File: config.mk
export PLATFORM = ihp-sg13g2
export DESIGN_NAME = apb_master
export DESIGN_NICKNAME = d
export VERILOG_FILES = /design/src/rtl/apb_master_pkg.sv /design/src/rtl/apb_master.sv
export SDC_FILE = /design/constraint.sdc
export NUM_CORES = 1
export LEC_CHECK = 0
export ABC_AREA = 1
export BUFFER_PORTS_ARGS = -buffer_cell sg13g2_buf_2
export CORE_MARGIN = 30
export CORE_UTILIZATION = 43
export CTS_CLUSTER_DIAMETER = 80
export DETAILED_ROUTE_END_ITERATION = 16
export GPL_TIMING_DRIVEN = 0
export PLACE_DENSITY = 0.83
export SYNTH_ARGS = -nofsm -noshare
export SYNTH_HDL_FRONTEND = slang
export SYNTH_SLANG_ARGS = --single-unit
export TNS_END_PERCENT = 1
File: constraint.sdc
create_clock -name clk -period 0.89 [get_ports clk]
set_input_delay 0.0445 -clock clk [delete_from_list [all_inputs] [get_ports clk]]
set_output_delay 0.0445 -clock clk [all_outputs]
set_load 0.01 [all_outputs]
File: src/rtl/apb_master_pkg.sv
// Shared definitions for the APB master and its downstream transfer decoder.
package apb_master_pkg;

    // Master sequencing states.
    typedef enum logic [1:0] {
        ST_IDLE   = 2'b00,
        ST_SETUP  = 2'b01,
        ST_ACCESS = 2'b10
    } apb_state_e;

    // Rd_Wr_Id encoding consumed by the downstream decoder.
    localparam int unsigned RW_ID_W = 2;
    localparam logic [RW_ID_W-1:0] RW_READ  = 2'b00;
    localparam logic [RW_ID_W-1:0] RW_WRITE = 2'b01;
    localparam logic [RW_ID_W-1:0] RW_IDLE  = 2'b10;

    // Classifies the bus cycle from the APB control pins; a transfer is
    // reported only while it is in its ACCESS phase.
    function automatic logic [RW_ID_W-1:0] rd_wr_id(
        input logic psel,
        input logic penable,
        input logic pwrite
    );
        logic [RW_ID_W-1:0] id;
        id = RW_IDLE;
        if (psel && penable) begin
            id = pwrite ? RW_WRITE : RW_READ;
        end
        return id;
    endfunction

endpackage

File: src/rtl/apb_master.sv
// APB master: turns a valid/ready request into one APB transfer and returns
// a single-cycle response, aborting transfers whose slave never responds.
module apb_master
    import apb_master_pkg::*;
#(
    parameter int unsigned ADDR_W  = 32,
    parameter int unsigned DATA_W  = 32,
    parameter int unsigned TIMEOUT = 16
) (
    input  logic              clk,
    input  logic              rst_n,
    input  logic              req_valid,
    output logic              req_ready,
    input  logic              req_write,
    input  logic [ADDR_W-1:0] req_addr,
    input  logic [DATA_W-1:0] req_wdata,
    output logic              rsp_valid,
    output logic [DATA_W-1:0] rsp_rdata,
    output logic              rsp_err,
    output logic              psel,
    output logic              penable,
    output logic              pwrite,
    output logic [ADDR_W-1:0] paddr,
    output logic [DATA_W-1:0] pwdata,
    input  logic [DATA_W-1:0] prdata,
    input  logic              pready,
    input  logic              pslverr
);

    localparam int unsigned CNT_W = (TIMEOUT > 1) ? $clog2(TIMEOUT) : 1;
    localparam logic [CNT_W-1:0] CNT_LAST = CNT_W'(TIMEOUT - 1);

    apb_state_e        state, state_nxt;
    logic [CNT_W-1:0]  cnt, cnt_nxt;
    logic              psel_nxt, penable_nxt, pwrite_nxt;
    logic [ADDR_W-1:0] paddr_nxt;
    logic [DATA_W-1:0] pwdata_nxt;
    logic              rsp_valid_nxt, rsp_err_nxt;
    logic [DATA_W-1:0] rsp_rdata_nxt;

    // Requests are only taken while the bus is idle.
    assign req_ready = (state == ST_IDLE);

    // Next-state and next-output computation.
    always_comb begin
        state_nxt     = state;
        cnt_nxt       = cnt;
        psel_nxt      = psel;
        penable_nxt   = penable;
        pwrite_nxt    = pwrite;
        paddr_nxt     = paddr;
        pwdata_nxt    = pwdata;
        rsp_valid_nxt = 1'b0;
        rsp_err_nxt   = 1'b0;
        rsp_rdata_nxt = '0;

        case (state)
            ST_IDLE: begin
                psel_nxt    = 1'b0;
                penable_nxt = 1'b0;
                if (req_valid) begin
                    state_nxt  = ST_SETUP;
                    psel_nxt   = 1'b1;
                    pwrite_nxt = req_write;
                    paddr_nxt  = req_addr;
                    if (req_write) begin
                        pwdata_nxt = req_wdata;
                    end
                    cnt_nxt    = '0;
                end
            end

            ST_SETUP: begin
                state_nxt   = ST_ACCESS;
                psel_nxt    = 1'b1;
                penable_nxt = 1'b1;
            end

            ST_ACCESS: begin
                if (pready) begin
                    // Slave completion takes priority over a coincident timeout.
                    state_nxt     = ST_IDLE;
                    psel_nxt      = 1'b0;
                    penable_nxt   = 1'b0;
                    rsp_valid_nxt = 1'b1;
                    rsp_err_nxt   = pslverr;
                    rsp_rdata_nxt = pwrite ? '0 : prdata;
                end else if (cnt == CNT_LAST) begin
                    state_nxt     = ST_IDLE;
                    psel_nxt      = 1'b0;
                    penable_nxt   = 1'b0;
                    rsp_valid_nxt = 1'b1;
                    rsp_err_nxt   = 1'b1;
                end else begin
                    cnt_nxt = cnt + CNT_W'(1);
                end
            end

            default: begin
                state_nxt   = ST_IDLE;
                psel_nxt    = 1'b0;
                penable_nxt = 1'b0;
            end
        endcase
    end

    // State and registered outputs.
    always_ff @(posedge clk or negedge rst_n) begin
        if (!rst_n) begin
            state     <= ST_IDLE;
            cnt       <= '0;
            psel      <= 1'b0;
            penable   <= 1'b0;
            pwrite    <= 1'b0;
            paddr     <= '0;
            pwdata    <= '0;
            rsp_valid <= 1'b0;
            rsp_err   <= 1'b0;
            rsp_rdata <= '0;
        end else begin
            state     <= state_nxt;
            cnt       <= cnt_nxt;
            psel      <= psel_nxt;
            penable   <= penable_nxt;
            pwrite    <= pwrite_nxt;
            paddr     <= paddr_nxt;
            pwdata    <= pwdata_nxt;
            rsp_valid <= rsp_valid_nxt;
            rsp_err   <= rsp_err_nxt;
            rsp_rdata <= rsp_rdata_nxt;
        end
    end

endmodule

# Word-level counts from Yosys, hierarchy flattened
# Cells that the tools add are included.
# totals
ff_bits,107
# op_classes
n_addsub,1
eq_ne,7
muxes,21
n_reduce_logical,6
# op_table
cell,count
$mux W32,3
$mux W4,3
$mux W1,8
$pmux W4 S2,1
$mux W2,3
$ne A2 B2 Y1 const B,3
$pmux W2 S3,1
$add A4 B1 Y4 const B,1
$eq A4 B4 Y1 const B,1
$reduce_and A2 Y1,2
$reduce_and A4 Y1,1
$ne A3 B3 Y1 const B,1
$pmux W1 S3,1
$reduce_and A3 Y1,1
$eq A2 B1 Y1 const B,1
$eq A2 B2 Y1 const B,1
$logic_not A2 Y1,1
$pmux W1 S2,1
$reduce_bool A2 Y1,1

# Longest topological paths before layout
# depth
ltp_word,4
mapped_depth,8
depth_no_buf,7

# Worst setup path after synthesis
# Ideal clock, no wire load.
# synth_timing
path_kind,register to register
start,register state[0]
end,register pwdata[10]
setup_ns,0.118
arrival_time_ns,0.757
required_time_ns,0.772
slack_ns,0.014
stages_incl_launch_ff,7
synth_period_minus_slack_ns,0.876
path_cell_list,dfrbpq_1 nor2_2 nand2_2 inv_2 nand2_2 buf_8 mux2_1
# synth_between
elab_chain_len,2
# synth_lines
element,line_no,source
from (decl),apb_master.sv:33,"apb_state_e state, state_nxt;"
from (signal assigned),apb_master.sv:121,state <= state_nxt;
$logic_not A2 Y1,--,
net req_ready,apb_master.sv:13,"output logic req_ready,"
$reduce_and A3 Y1 (no source line),--,
to (signal assigned),apb_master.sv:127,pwdata <= pwdata_nxt;
to (decl),apb_master.sv:24,"output logic [DATA_W-1:0] pwdata,"
# The timed path passes the listed nets, and every way through them passes these cells.
# A chain may end at the register's enable or synchronous reset.

# Worst setup path in the final report
# layout_timing
start,register state[1]
end,register pwdata[23]
# layout_between
elab_chain_len,2
# layout_lines
element,line_no,source
$logic_not A2 Y1,apb_master.sv:57,case (state)
$reduce_and A3 Y1 (no source line),--,
# No other way between the ends.

==> impl_metrics.yaml <==
detailed_routing:
  drt-pass1-iter-count: 4
  wl_metal2_um: 12900
  postRouteAntennaNets: 0
  num_vias: 3403
  initialDrtViolationCount: 165
  drc: 0
  wl_um: 22400
  routed-wl-metal4_um: 316
  wire_per_inst_um: 35.5
  routed_via_density: 5.39
  dr_wl_metal3_um: 9180
critical_path:
  worst_ep_required_time_ns: 1.10
  crit_path_end_kind: "register"
  worstReg2RegStart: "state[1]$_DFFE_PN0P_"
  path_max_fanout: 5
  reg2regPathDepth: 7
  path_cells: "nor2_2, nand2_2, inv_2, nand2_2, buf_8, buf_8, mux2_1"
  r2r-end: "pwdata[23]$_DFFE_PN0P_"
  critical-path-top-delay-family: "simple AND/OR/NAND/NOR gates"
  crit_cells: 7
  worstPathArrival_ns: 1.22
  path_buf_inv: 3
  cp-startpoint: "state[1]$_DFFE_PN0P_"
  worst_path_largest_cell_delay_ns: 0.20
  crit_slowest_cell: "dfrbpq_2"
  criticalPathCategory: "reg2reg"
  endpoint: "pwdata[23]$_DFFE_PN0P_"
  cp-start-kind: "register"
  reg2reg_slack_ns: -0.12
floorplan:
  placementRows: 34
  tap_cells: 0
  dieArea_mm2: 0.0361
  die_x_um: 190
  start_util_pct: 43.6
  core_mm2: 0.0167
  io_pins: 204
  die_h_um: 190
timing:
  timing.hold.ws_ns: 0.122
  drv_fanout: 1
  worst_pin_slew_ns: 0.246
  rsz0062_at_grt: "yes"
  post-route-period-util_pct: 113
  skew_ns: 0.00355
  min_period_ns: 1.01
  finalHoldViolCount: 0
  setup_tns_ns: -4.48
  drv_slew: 0
  setup_violations: 77
  fin_ws_ns: -0.117
  fmax_ghz: 0.993
  relSlewSlack_pct: 90.2
clock_network:
  cts_made_buffers: 17
  cts_tree: "done"
  clock_sinks: 107
  ctsRootBufferMaster: "buf_4"
  clk_path_buf_depth: 2
  cts.htree.levels: 4
  clk_latency_ns: 0.34
  clk_pin_slew_ns: 0.04
synthesis:
  yosysTopAreaCellShare_pct: 72.3
  synth_seq_cells: 107
  syn_area_per_cell_um2: 27.5
  postSynthCellCount: 264
  synth_comb_area_leader: "multiplexers"
  synthesis.area_mm2: 0.00725
  netlist-cell-type-count: 17
  synth_compound_area_share_pct: 0.650
  ys_seq_area_share_pct: 72.3
  yosysTopAreaCell: "dfrbpq_1"
  synthSimpleGateAreaFrac_pct: 8.00
  yosys_warnings: 1
  synthMuxAreaShare_pct: 16.0
  syn_nets: 366
  netlist_top_cells_area: "dfrbpq_1, mux2_1, nor2b_1"
  synthXorXnorAreaFrac_pct: 0
power:
  leakagePower_nw: 429
  ir_drop_mv: 33.2
  power_per_cell_area_mw_per_mm2: 1410
finish:
  nNetsFinal: 730
  area_growth_pct: 64.8
  n_antenna_cell: 0
  drive_gt1_share_pct: 42.3
  fillers: 652
place:
  dp_hpwl_um: 15700
  gp_congestion: 0.602
  io_buffers: 203
outcome:
  violations: "fanout limit, setup timing"
  status: "finished, violations left"
job:
  maxCapViolCount: 0
grt:
  antenna_found_initial: 0
  grt_pass1_wl_um: 31600
  grt_remaining_overflow: 0
  grt_max_degree: 17
  grt_usage_pct: 8.23
  grt_pass1_vias: 3660
hold_path:
  hold_path.class: "in2reg"
## worst min path at each step
stage	startpoint	to	slack, ns	depth (start not counted)
after floorplan	pready	rsp_err$_DFF_PN0_	0.12	1
after global placement	prdata[30]	rsp_rdata[30]$_DFF_PN0_	0.20	2
after detailed placement	prdata[5]	rsp_rdata[5]$_DFF_PN0_	0.20	2
after CTS	req_write	pwdata[0]$_DFFE_PN0P_	0.09	4
after global routing	req_write	pwdata[0]$_DFFE_PN0P_	0.12	4
final	req_write	pwdata[0]$_DFFE_PN0P_	0.12	4
## placed cells by master, fill, tap and decap left out
cell	instances
dlygate4sd3_1	99
nor2b_1	23
buf_8	29
o21ai_1	4
a22oi_1	1
buf_16	8
inv_1	12
buf_4	5
nor2b_2	10
dfrbpq_2	3
nand2_2	4
inv_2	2
buf_2	204
nand2_1	14
nor3_1	2
mux2_1	64
dfrbpq_1	104
nor2_2	2
nor2_1	5
nand3_1	7
buf_1	29
## registers in the layout, summed over array words and instances (netlist names)
register	cells
rsp_valid	1
pwrite	1
cnt	4
penable	1
paddr	32
state	2
rsp_err	1
rsp_rdata	32
pwdata	32
psel	1
## through the flow
step / total power (W) / utilization [%] / area [um^2] / cells / setup slack, ns
after global routing: 0.0175 / 71.8 / 12000 / 631 / -0.157
after floorplan: 0.0112 / - / 7250 / 264 / 0.0143
after detailed placement: 0.0134 / 55.9 / 9310 / 496 / -0.549
after CTS: 0.0168 / 71.0 / 11800 / 630 / -0.0709
after global placement: 0.0132 / 54.6 / 9100 / 467 / -0.649
final: 0.0169 / 71.8 / 12000 / 631 / -0.117
## timing repair
item,in CTS,in global routing
endpoints found under the hold margin,100,0
hold buffers,99,0
pin swaps,4,5
endpoints found under the setup margin,92,98
gates resized for setup,50,18
setup buffers,13,1
## cells by family after synthesis
family,count (synthesis)
flops,107
simple gates,67
mux,64
buf+inv,21
compound gates,5
## layout make-up
class / instances / area, um^2 / share of cell area, %
plain buffers: 12 / 287 / 2.40
clock buffers: 17 / 392 / 3.28
clock inverters: 5 / 27.2 / 0.228
inverters: 9 / 52.6 / 0.440
multi-input cells: 136 / 1830 / 15.3
flip-flops and latches: 107 / 5250 / 43.9
repair buffers: 345 / 4120 / 34.5
## cell usage after synthesis
| cell type | instances |
|---|---|
| buf_8 | 3 |
| o21ai_1 | 4 |
| nor2_2 | 2 |
| mux2_1 | 64 |
| nand2_1 | 15 |
| inv_2 | 1 |
| nor2_1 | 5 |
| buf_1 | 1 |
| nor3_1 | 2 |
| inv_1 | 8 |
| buf_4 | 4 |
| nand3_1 | 7 |
| dfrbpq_1 | 107 |
| nor2b_1 | 33 |
| buf_2 | 4 |
| a22oi_1 | 1 |
| nand2_2 | 3 |
## report_power, final
group          switching (W)  internal (W)
Sequential          0.000595       0.00886
Clock                0.00115       0.00137
Combinational        0.00202       0.00288
## routing by layer
metal | vias to the layer above | part of all wire (%) | track usage, %
Metal1 | 1712 | - | -
Metal2 | 1630 | 58 | 21.8
Metal3 | 61 | 41 | 12.2
Metal4 | 0 | 1.4 | 0.0492
Metal5 | - | 0 | 0
## worst min-delay path, cell delays in order
cell     delay, ns
buf_2         0.06
nand2_2       0.08
buf_1         0.10
mux2_1        0.10
No activity file was read; power rests on OpenSTA's default activity.
